File: config.mk
export PLATFORM = ihp-sg13g2
export DESIGN_NAME = alu_cc_pipe
export DESIGN_NICKNAME = d
export VERILOG_FILES = /design/src/rtl/alu_cc_pipe.sv
export SDC_FILE = /design/constraint.sdc
export NUM_CORES = 1
export LEC_CHECK = 0
export ABC_AREA = 1
export BUFFER_PORTS_ARGS = -buffer_cell sg13g2_buf_2
export CAP_MARGIN = 30
export CORE_MARGIN = 20
export CORE_UTILIZATION = 64
export DETAILED_ROUTE_END_ITERATION = 10
export PLACE_DENSITY = 0.85
export SKIP_CTS_REPAIR_TIMING = 1
export SLEW_MARGIN = 20
export SYNTH_ARGS = -nofsm -noshare
export SYNTH_HDL_FRONTEND = slang
export SYNTH_SLANG_ARGS = --single-unit
File: constraint.sdc
create_clock -name clk -period 5.05 [get_ports clk]
set_clock_uncertainty 0.05 [all_clocks]
set_input_delay 0.2525 -clock clk [delete_from_list [all_inputs] [get_ports clk]]
set_output_delay 0.2525 -clock clk [all_outputs]
set_load 0.005 [all_outputs]
File: src/rtl/alu_cc_pipe.sv
// One-stage pipelined ALU with the Y86 condition-code register and branch/cmov condition evaluation.
// Latency 1 cycle; a held, unconsumed result drops in_ready, so no bundle is accepted and CC is untouched.
module alu_cc_pipe #(
    parameter int W   = 64,
    parameter int SHW = $clog2(W)
) (
    input  logic         clk,
    input  logic         rst,
    input  logic         in_valid,
    output logic         in_ready,
    input  logic [2:0]   op,
    input  logic [W-1:0] a,
    input  logic [W-1:0] b,
    input  logic         set_cc,
    input  logic [3:0]   cond_fn,
    output logic         out_valid,
    input  logic         out_ready,
    output logic [W-1:0] result,
    output logic         res_zf,
    output logic         res_sf,
    output logic         res_of,
    output logic         cc_zf,
    output logic         cc_sf,
    output logic         cc_of,
    output logic         cond_true
);
    typedef struct packed {
        logic zf;
        logic sf;
        logic of;
    } flags_t;

    localparam flags_t FLAGS_RST = '{zf: 1'b1, sf: 1'b0, of: 1'b0};

    localparam logic [2:0] OP_ADD = 3'd0;
    localparam logic [2:0] OP_SUB = 3'd1;
    localparam logic [2:0] OP_AND = 3'd2;
    localparam logic [2:0] OP_XOR = 3'd3;
    localparam logic [2:0] OP_OR  = 3'd4;
    localparam logic [2:0] OP_SHL = 3'd5;
    localparam logic [2:0] OP_SHR = 3'd6;
    localparam logic [2:0] OP_SAR = 3'd7;

    logic           accept;
    logic [SHW-1:0] shamt;
    logic [W-1:0]   alu_r;
    flags_t         alu_f;
    logic           sign_ne;

    logic           out_valid_d, out_valid_q;
    logic [W-1:0]   result_d, result_q;
    flags_t         res_f_d, res_f_q;
    flags_t         cc_d, cc_q;

    always_comb begin
        shamt    = b[SHW-1:0];
        alu_r    = '0;
        alu_f.of = 1'b0;
        case (op)
            OP_ADD: begin
                alu_r    = a + b;
                alu_f.of = (a[W-1] == b[W-1]) && (alu_r[W-1] != a[W-1]);
            end
            OP_SUB: begin
                alu_r    = a - b;
                alu_f.of = (a[W-1] != b[W-1]) && (alu_r[W-1] != a[W-1]);
            end
            OP_AND:  alu_r = a & b;
            OP_XOR:  alu_r = a ^ b;
            OP_OR:   alu_r = a | b;
            OP_SHL:  alu_r = a << shamt;
            OP_SHR:  alu_r = a >> shamt;
            OP_SAR:  alu_r = $signed(a) >>> shamt;
            default: alu_r = '0;
        endcase
        alu_f.zf = (alu_r == '0);
        alu_f.sf = alu_r[W-1];
    end

    // Accept and drain may coincide: the new result overwrites the one leaving.
    always_comb begin
        in_ready    = !out_valid_q || out_ready;
        accept      = in_valid && in_ready;
        out_valid_d = out_valid_q;
        result_d    = result_q;
        res_f_d     = res_f_q;
        cc_d        = cc_q;
        if (accept) begin
            out_valid_d = 1'b1;
            result_d    = alu_r;
            res_f_d     = alu_f;
            if (set_cc) begin
                cc_d = alu_f;
            end
        end else if (out_ready) begin
            out_valid_d = 1'b0;
        end
    end

    always_ff @(posedge clk or posedge rst) begin
        if (rst) begin
            out_valid_q <= 1'b0;
            result_q    <= '0;
            res_f_q     <= FLAGS_RST;
            cc_q        <= FLAGS_RST;
        end else begin
            out_valid_q <= out_valid_d;
            result_q    <= result_d;
            res_f_q     <= res_f_d;
            cc_q        <= cc_d;
        end
    end

    // Conditions read the CC value held before the current accept edge.
    always_comb begin
        sign_ne = cc_q.sf ^ cc_q.of;
        case (cond_fn)
            4'd0:    cond_true = 1'b1;
            4'd1:    cond_true = sign_ne || cc_q.zf;
            4'd2:    cond_true = sign_ne;
            4'd3:    cond_true = cc_q.zf;
            4'd4:    cond_true = !cc_q.zf;
            4'd5:    cond_true = !sign_ne;
            4'd6:    cond_true = !sign_ne && !cc_q.zf;
            default: cond_true = 1'b0;
        endcase
    end

    assign out_valid = out_valid_q;
    assign result    = result_q;
    assign res_zf    = res_f_q.zf;
    assign res_sf    = res_f_q.sf;
    assign res_of    = res_f_q.of;
    assign cc_zf     = cc_q.zf;
    assign cc_sf     = cc_q.sf;
    assign cc_of     = cc_q.of;

endmodule

======== Word level (Yosys, flattened, before mapping) ========
Cells that the tools add are included.
operators by class
  muxes and demuxes ....................... 5
  reductions and logical operators ........ 14
  equality and inequality tests ........... 17
  bitwise logic cells ..................... 4
  add/sub/neg operators ................... 2
  shift-type cells ........................ 3
operators by type and width
  kind                                            count
  one-hot mux 64 bit (8 select lines)             1
  adder 64 bit                                    1
  AND 64 bit                                      1
  logical NOT 64 bit                              1
  OR 64 bit                                       1
  left shift 64 x 6 -> 64 bit                     1
  right shift 64 x 6 -> 64 bit                    1
  >>> shifter 64 x 6 -> 64 bit                    1
  subtractor 64 bit                               1
  bitwise XOR 64 bit                              1
  == test 3 bit (second input constant)           4
  == test 4 x 3 -> 1 bit (second input constant)  3
  == test 4 x 2 -> 1 bit (second input constant)  2
  one-hot mux 1 bit (7 select lines)              1
  == test 3 x 2 -> 1 bit (second input constant)  2
  == test 4 x 1 -> 1 bit (second input constant)  1
  logical AND 1 bit                               4
  logical NOT 4 bit                               1
  == test 3 x 1 -> 1 bit (second input constant)  1
  logical NOT 1 bit                               3
  logical NOT 3 bit                               1
  != test 1 bit                                   3
  logical OR 1 bit                                2
  two-way mux 1 bit                               2
  other kinds (5)                                 5
word-level totals
  bits of input ports ..................... 140
  output and inout port bits .............. 73
  bits in registers ....................... 71
  logic and storage cells ................. 53

======== Logic depth before layout (Yosys ltp) ========
Gate-level depths: netlist (run 1).
  depth after elaboration ................. 4
  mapped depth ............................ 50

======== Least setup slack after synthesis (run 1) ========
OpenSTA, ideal clock, no wires.
  path kind ............................... input to register
  start point ............................. in b[0]
  end point ............................... reg cc_q (netlist bit cc_zf)
  data arrival time ....................... 3055 ps
  setup slack ............................. 1827 ps
  path buffers ............................ 6
  cell stages on the path ................. 40
  data required time ...................... 4881 ps
  path through ............................ buf_8 inv_1 buf_8 buf_4 buf_4 buf_4 buf_2 a221oi_1 a221oi_1 nand2_1 nor2b_1 nor2b_1 nand2_1 nor2_1 nand3_1 nor2b_1 nand3_1 nor2b_1 (+4 left out) nor2_1 nand2_1 nor2_1 nand3_1 nor2_1 nand2_1 nor3_1 nand3_1 nor2_1 nand2_1 nor2b_1 nand2_1 nor2_1 nand3_1 nor2_2 nand3_1 nand2_1 nand2_2
between the ends
  longest elaborated chain between the ends .. 3
  elaborated cells between the ends (all ways) .. 10
  those cells by class .................... 2 x add/sub; 3 x shift; 1 x mux; 3 x bitwise; 1 x reduce/logical
RTL lines
  what                                       line  text
  from (decl)                                13    input logic [W-1:0] b,
  subtractor 64 bit (tied with other cells)  65    alu_r = a - b;
  one-hot mux 64 bit (8 select lines) *      59    case (op)
  logical NOT 64 bit *                       76    alu_f.zf = (alu_r == '0);
  to (signal assigned)                       105   cc_q <= FLAGS_RST;
  to (signal assigned)                       110   cc_q <= cc_d;
  to (decl)                                  53    flags_t cc_d, cc_q;
Mark *: on every way between the ends. The rest lies on a longest branch, timed or not.
A chain may end at the register's enable or synchronous reset.

======== Worst setup path in the final report (run 1) ========
  start point ............................. in b[3]
  end point ............................... reg res_f_q (netlist bit res_zf)
between the ends
  longest elaborated chain between the ends .. 3
  elaborated cells between the ends (all ways) .. 10
  those cells by class .................... 2 x add/sub; 3 x shift; 1 x mux; 3 x bitwise; 1 x reduce/logical
RTL lines
  what                                       line  text
  subtractor 64 bit (tied with other cells)  65
  one-hot mux 64 bit (8 select lines) *      59
  logical NOT 64 bit *                       76
  to (signal assigned)                       109   res_f_q <= res_f_d;
  to (decl)                                  52    flags_t res_f_d, res_f_q;
Marked as above.

==> results of run 1 <==
==> Yosys cell counts, types with 12 or more instances <==
cell type and count:
a21o_1 21, dfrbpq_1 70, nor2_1 511, buf_1 203
xnor2_1 35, mux2_1 58, nand4_1 17, a22oi_1 52
inv_1 451, nand2_1 831, a21oi_1 498, nor2_2 12
nor2b_1 52, nand3_1 349, nand2_2 110, inv_2 17
nor3_1 48, buf_4 20, a221oi_1 56, and2_1 54
and3_1 13, buf_2 42, nand2b_1 79, o21ai_1 322
==> cell type report <==
cell class                      instances  area [sq um]
Inverter                              470          2600
Fill cell                            3185         17400
Sequential cell                        70          3430
Timing Repair Buffer                  485          3950
Clock inverter                         10          54.4
Multi-Input combinational cell       3141         27600
Clock buffer                           17           749
==> power by group <==
part | internal, uW | total [uW] | switching [uW]
Clock | 481 | 735 | 254
Sequential | 891 | 932 | 40.8
Combinational | 495 | 1460 | 970
==> cell families after synthesis <==
group / Yosys count / synth area share, %
mux: 59 / 2.95
buf+inv: 752 / 14.5
flops: 70 / 9.44
simple gates: 2096 / 46.6
xor+xnor: 36 / 1.44
compound gates: 950 / 25.0
==> registers in the layout (all words and copies together) (netlist names) <==
register and count:
result 64, cc_of 1, cc_sf 1, cc_zf 1
out_valid 1, res_of 1, res_zf 1
==> worst paths after layout <==
| path | start | to | slack, ns | cells past startpoint |
|---|---|---|---|---|
| min reg2reg | result[54]$_DFFE_PP0P_ | result[54]$_DFFE_PP0P_ | 0.24 | 2 |
| max | b[3] | res_zf$_DFFE_PP1P_ | 0.56 | 39 |
| min | out_ready | out_valid$_DFFE_PP0P_ | 0.11 | 3 |
| max reg2reg | out_valid$_DFFE_PP0P_ | result[5]$_DFFE_PP0P_ | 2.70 | 10 |
| min in group asynchronous | rst | result[30]$_DFFE_PP0P_ | 0.26 | 2 |
| max in group asynchronous | rst | result[4]$_DFFE_PP0P_ | 3.66 | 6 |
==> worst register-to-register path: cells and delay by family, from the launching register on <==
family	cells	stage delay (ns)
and+or+nand+nor	3	0.59
AOI/OAI and AO/OA	1	0.17
DFF	1	0.18
buffers and inverters	6	1.21
==> through the flow <==
stage / worst slack, ns / cells / util, % / instance area (sq um)
final: 0.563 / 4193 / 68.9 / 38400
after CTS: 0.878 / 4193 / 68.9 / 38400
after global routing: 0.278 / 4193 / 68.9 / 38400
after detailed placement: 0.560 / 4166 / 67.4 / 37600
after floorplan: 1.83 / 3963 / - / 36300
after global placement: 0.592 / 4166 / 67.4 / 37600
==> per-layer routing <==
layer   vias to the layer above  track usage, %
Metal3                     3063            30.7
Metal2                    12710            44.6
Metal4                      427            6.49
Metal1                    13385               -
Metal5                        -            1.29
==> flow_summary.toml, run 1 <==
[detailed_routing]
drt_wl_total_mm = 124
drc = 0
viasPerCell = 7.06
drt_iter0_drc = 3793
antenna_left = 0
num_vias = 29585
post_drt_wl_per_cell_um = 29.6
metal4WireLength_mm = 24.5
wl_metal3_mm = 50.7
drt-metal2-wl_mm = 44.3
drt-pass1-iter-count = 6
top_layer_used = "Metal5"

[global_route]
grt_pass1_vias = 26327
grt_antenna_before_repair = 0
grt_overflow = 0
grt.total_usage_pct = 20.3
grt_max_degree = 17
grt_pass1_wl_mm = 181

[die]
die_h_um = 278
nWellTaps = 0
die_w_um = 278
dieArea_sq_um = 77400
initial_utilization_pct = 65.1
io_pins = 213
rows = 62
fp.coreArea_sq_um = 55800

[cts]
numClockSinks = 70
clock-root-buffer = "buf_8"
cts_tree = "done"
clk_path_buf_depth = 2
h-tree-depth = 4
path_clk_slew_ns = 0.03
numCtsBuffers = 17
clk_latency_ns = 0.31

[sta]
slew_viol_final = 0
fmax_ghz = 0.223
worst_pin_slew_ns = 0.728
rsz0062_at_grt = "no"
drv_fanout = 1
finalHoldViolations = 0
min_period_ns = 4.49
finalSetupViolCount = 0
hold_slack_ns = 0.114
tns_ns = 0
maxSlewHeadroom_pct = 71.0
min_period_over_period_pct = 88.9

[worst_setup_path]
arrival_ns = 4.63
cp_max_fo = 8
crit_required_ns = 5.20
path_buf_inv = 5
slowest_delay_ns = 0.26
endpoint_kind = "flip-flop"
slowest_stage = "buf_1"
worstSetupPathType = "input port to flip-flop"
crit_family = "simple AND/OR/NAND/NOR gates"
cp-start-kind = "input port"

[logic_synthesis]
synthDistinctLibCells = 34
syn_avg_cell_area_sq_um = 9.17
yosysSeqAreaShare_pct = 9.44
syn_nets = 4103
netlist_area_sq_um = 36300
synth_top_area_share_pct = 16.6
synth.yosys.warnings = 1
ys_seq_elements = 70
syn_inst = 3963
yosys-top-cells-area = "nand2_1 (17%), a21oi_1 (12%), nor2_1 (10%)"
yosysTopAreaCell = "nand2_1"
synth_flop_cell = "dfrbpq_1"

[power]
power_density_nw_per_um2 = 81.5
total_power_uw = 3130
ir_drop_mv = 2.54
leakage_uw = 1.24

[final_layout]
area_growth_pct = 5.72
layout_common_cells = "nand2_1 (831), nor2_1 (511), a21oi_1 (498), inv_1 (461), nand3_1 (349)"
final_common_cell = "nand2_1"
finalNetCount = 4325
drive_gt1_share_pct = 9.23
antenna-diode-count = 0

[outcome]
outcome = "finished with violations"
violations = "max-fanout violations"

[flow_run]
cap_violations = 0

[placement]
dp_hpwl_mm = 105
place_congestion = 0.877
port_buffers = 212

[worst_hold_path]
min_path_type = "input port to flip-flop"
Note: power is estimated with default switching activity, not from simulation.
==> run 2, diff against run 1 <==
- CORE_MARGIN: 20 -> default
==> run 2 against run 1 <==
Against the previous run:
- the run ends with design-rule violations, max-fanout violations unresolved
- die area is 3.6% lower
- count of clock-buffer cells in the layout stayed put
- power is 0.22% lower
- critical endpoint unchanged
==> flow_summary.toml, run 2 (synthesis gave the netlist of run 1 again) <==
[outcome]
outcome = "finished with violations"
violations = "design-rule violations, max-fanout violations"

[die]
io_pins = 213
die_w_um = 273
dieArea_sq_um = 74700
nWellTaps = 0
initial_utilization_pct = 65.3
die_h_um = 273
rows = 62
fp.coreArea_sq_um = 55700

[power]
p_seq_share_pct = 29.8
power.share.clock_pct = 23.4
leakage_uw = 1.23
swShare_pct = 40.1
internal_power_uw = 1870
power_density_nw_per_um2 = 81.4
p_sw_uw = 1250
ir_drop_mv = 1.70
p_comb_share_pct = 46.8

[cts]
numClockSinks = 70
cts_tree = "done"
path_clk_slew_ns = 0.03
h-tree-depth = 4
numCtsBuffers = 17
clk_path_buf_depth = 2
clk_latency_ns = 0.36
clock-root-buffer = "buf_8"

[worst_setup_path]
cp_num_cells = 40
slowest_delay_ns = 0.27
reg2reg_depth = 10
worst_path_most_repeated_cell = "nand3_1"
crit_required_ns = 5.22
endpoint_kind = "flip-flop"
worstSetupPathType = "input port to flip-flop"
r2r-end = "result[3]$_DFFE_PP0P_"
cp_max_fo = 8
arrival_ns = 4.67
path_buf_inv = 5
r2r-start = "out_valid$_DFFE_PP0P_"
cp-startpoint = "b[1]"
crit_family = "simple AND/OR/NAND/NOR gates"
rrSetupSlack_ns = 2.90
cp-start-kind = "input port"
slowest_stage = "nor3_1"
crit_end = "res_zf$_DFFE_PP1P_"

[placement]
dp_cells = 4167
dp_hpwl_mm = 104
post-place-ws_ns = 0.434
port_buffers = 212
place_congestion = 0.828

[final_layout]
final_common_cell = "nand2_1"
layout_common_cells = "nand2_1 (831), nor2_1 (511), a21oi_1 (498), inv_1 (461), nand3_1 (349)"
regArea_sq_um = 3430
multi_input_area_sq_um = 27600
nFillCells = 3170
drive_gt1_share_pct = 9.06
largest_register_ffs = 64
area_growth_pct = 5.65
finalNetCount = 4326
stdcell_count = 4194
antenna-diode-count = 0

[detailed_routing]
drt-pass1-iter-count = 9
post_drt_wl_per_cell_um = 29.3
antenna_left = 0
drt_iter0_drc = 3740
drc = 1
viasPerCell = 7.11
num_vias = 29823
drt_wl_total_mm = 123

[global_route]
use_metal4_pct = 6.81
grt_pass1_wl_mm = 181
grt_pass1_vias = 26576
grt_antenna_before_repair = 0
grt_max_degree = 17
grt_overflow = 0
grt_busiest_layer = "Metal2"
grt.total_usage_pct = 20.9
grtUsagemetal3_pct = 31.6
use_metal2_pct = 45.4

[sta]
hold_slack_ns = 0.0762
worst_pin_slew_ns = 0.757
finalSetupViolCount = 0
min_period_over_period_pct = 89.1
fin_ws_ns = 0.548
rsz0062_at_grt = "no"
finalHoldViolations = 0
slew_viol_final = 0
tns_ns = 0
fmax_ghz = 0.222
min_period_ns = 4.50
maxSlewHeadroom_pct = 69.8
drv_fanout = 1

[worst_hold_path]
min_path_type = "input port to flip-flop"

[flow_run]
cap_violations = 0
## run 2: changes by cell type in the layout (fill, tap and decap cells not counted)
| cell | previous run | this run |
|---|---|---|
| buf_8 | 2 | 1 |
| buf_4 | 2 | 1 |
| buf_1 | 262 | 270 |
| buf_2 | 220 | 215 |
## run 2: worst min path at each step
| stage | startpoint | cells after the start | slack [ns] | end |
|---|---|---|---|---|
| finish | out_ready | 3 | 0.08 | out_valid$_DFFE_PP0P_ |
| global route | out_ready | 3 | 0.07 | out_valid$_DFFE_PP0P_ |
| CTS | out_ready | 3 | 0.08 | out_valid$_DFFE_PP0P_ |
| detailed placement | result[54]$_DFFE_PP0P_ | 2 | 0.23 | result[54]$_DFFE_PP0P_ |
| global placement | result[48]$_DFFE_PP0P_ | 2 | 0.23 | result[48]$_DFFE_PP0P_ |
| floorplan | result[58]$_DFFE_PP0P_ | 2 | 0.23 | result[58]$_DFFE_PP0P_ |
## run 2: power groups by stage
stage	combinational (uW)	sequential (uW)	clock [uW]
detailed placement	1390	939	0
finish	1460	931	732
CTS	1410	933	733
floorplan	936	933	0
global route	1570	941	759
global placement	1370	935	0
## run 2: through the flow
stage                     cell area, sq um  power [uW]  utilization, %
after floorplan                      36300        1870               -
after global placement               37600        2300            67.5
after detailed placement             37600        2330            67.5
after CTS                            38400        3070            68.9
after global routing                 38400        3270            68.9
final                                38400        3130            68.9
## run 2: worst reg2reg max path: stages (launching register included)
cell	delay [ns]
dfrbpq_1	0.18
nand2b_1	0.07
nand2_1	0.30
inv_1	0.12
buf_1	0.19
buf_1	0.20
buf_1	0.21
buf_1	0.18
buf_1	0.21
nor2_1	0.11
a21oi_1	0.14
## run 2: cell type report
class                      count  area share (%)
sequential                    70            8.93
clock inverter                10           0.142
clock buffer                  17            1.95
inverter                     470            6.77
timing repair buffer         486            10.2
multi-input combinational   3141            72.0
## run 2: metal layers
layer	routed length [um]	vias up
Metal5	4260	-
Metal4	25300	449
Metal3	50100	3159
Metal2	43400	12829
Metal1	-	13386
==> run 3, diff against run 2 <==
- PLACE_DENSITY: 0.85 -> 0.91
- clock period: 5.05 -> 4.5 ns (I/O delays scaled with it)
==> run 3 against run 2 <==
Against the previous run:
- the run ends with max-fanout violations unresolved
- utilization grew 0.46 points
- hold slack gained 0.031 ns
- power grew 13%
- count of clock-buffer cells in the layout is the same
- largest cell class unchanged
==> flow_summary.toml, run 3 (synthesis gave the netlist of run 1 again) <==
[outcome]
outcome = "finished with violations"
violations = "max-fanout violations"

[sta]
worst_pin_slew_ns = 0.617
min_period_ns = 4.13
finalSetupViolCount = 0
min_period_over_period_pct = 91.8
maxSlewHeadroom_pct = 75.4
tns_ns = 0
finalHoldViolations = 0
drv_fanout = 1
fmax_ghz = 0.242
rsz0062_at_grt = "no"
slew_viol_final = 0

[cts]
clock-root-buffer = "buf_8"
clk_latency_ns = 0.31
numClockSinks = 70
clk_path_buf_depth = 2
path_clk_slew_ns = 0.03
cts_tree = "done"
numCtsBuffers = 17
h-tree-depth = 4

[placement]
place_congestion = 0.867
port_buffers = 212
dp_cells = 4181
dp_hpwl_mm = 104

[worst_setup_path]
worst_path_most_repeated_cell = "nand2_1"
crit_required_ns = 4.64
slowest_stage = "nand2_1"
arrival_ns = 4.27
cp_max_fo = 8
slowest_delay_ns = 0.17
worstSetupPathType = "input port to flip-flop"
path_buf_inv = 4
endpoint_kind = "flip-flop"
crit_family = "simple AND/OR/NAND/NOR gates"
cp-start-kind = "input port"

[detailed_routing]
drt_wl_total_mm = 124
antenna_left = 0
drt-metal2-wl_mm = 42.6
wl_metal3_mm = 50.3
viasPerCell = 7.16
drc = 0
post_drt_wl_per_cell_um = 29.4
drt-pass1-iter-count = 7
metal4WireLength_mm = 25.9
drt_iter0_drc = 3920
num_vias = 30136

[final_layout]
regArea_sq_um = 3430
layout_common_cells = "nand2_1 (831), nor2_1 (510), a21oi_1 (497), inv_1 (460), nand3_1 (349)"
finalNetCount = 4342
stdcell_count = 4210
multi_input_area_sq_um = 27700
final_common_cell = "nand2_1"
nFillCells = 2926
antenna-diode-count = 0
area_growth_pct = 6.36
largest_register_ffs = 64
drive_gt1_share_pct = 9.57

[die]
nWellTaps = 0
die_w_um = 273
dieArea_sq_um = 74700
initial_utilization_pct = 65.3
rows = 62
fp.coreArea_sq_um = 55700
io_pins = 213
die_h_um = 273

[global_route]
grt.total_usage_pct = 20.9
grt_antenna_before_repair = 0
grt_pass1_wl_mm = 181
grt_pass1_vias = 26595
grt_overflow = 0
grt_max_degree = 17

[power]
leakage_uw = 1.27
power_density_nw_per_um2 = 91.4
ir_drop_mv = 3.41

[flow_run]
cap_violations = 0

[worst_hold_path]
min_path_type = "input port to flip-flop"
[run 3: cell types whose count changed in the layout (fill, tap and decap cells not counted), sizes merged]
cell	before	now
buf	503	519
[run 3: area by class of cell]
class	instances	area share, %
Inverter	470	6.74
Multi-Input combinational cell	3141	71.6
Clock buffer	17	1.94
Clock inverter	10	0.141
Timing Repair Buffer	502	10.7
Sequential cell	70	8.87
[run 3: path summary, 6_finish.rpt]
kind,start,to,slack (ns),cells past startpoint
hold / removal,out_ready,out_valid$_DFFE_PP0P_,0.11,3
setup reg to reg,out_valid$_DFFE_PP0P_,result[7]$_DFFE_PP0P_,2.86,9
setup / recovery,b[0],cc_zf$_DFFE_PP1P_,0.37,42
max in group asynchronous,rst,result[10]$_DFFE_PP0P_,3.41,5
hold reg to reg,result[54]$_DFFE_PP0P_,result[54]$_DFFE_PP0P_,0.24,2
min in group asynchronous,rst,result[32]$_DFFE_PP0P_,0.18,2
[run 3: where the power goes]
part / internal (uW) / switching [uW]
registers: 1000 / 45.7
clock network: 540 / 285
logic: 563 / 1100
[run 3: tightest hold or removal path: cells and delay by family]
family        cells  cell delay, ns
simple gates      2            0.15
buf+inv           1            0.05
[run 3: metal layers]
metal	up-vias	track usage [%]	part of all wire, %
Metal5	-	1.78	3.9
Metal4	432	6.66	21
Metal3	3530	31.6	41
Metal2	12729	45.4	34
Metal1	13445	-	-
[run 3: stage by stage]
stage                     hold slack (ns)  setup slack (ns)  total power (uW)  utilization [%]  cell area, sq um
after floorplan                     0.226              1.30              2100                -             36300
after global placement              0.228             0.110              2580             67.9             37800
after global routing               0.0678           0.00478              3690             69.4             38600
after detailed placement            0.235           0.00342              2620             67.9             37800
final                               0.108             0.368              3530             69.4             38600
after CTS                          0.0578             0.304              3460             69.3             38600
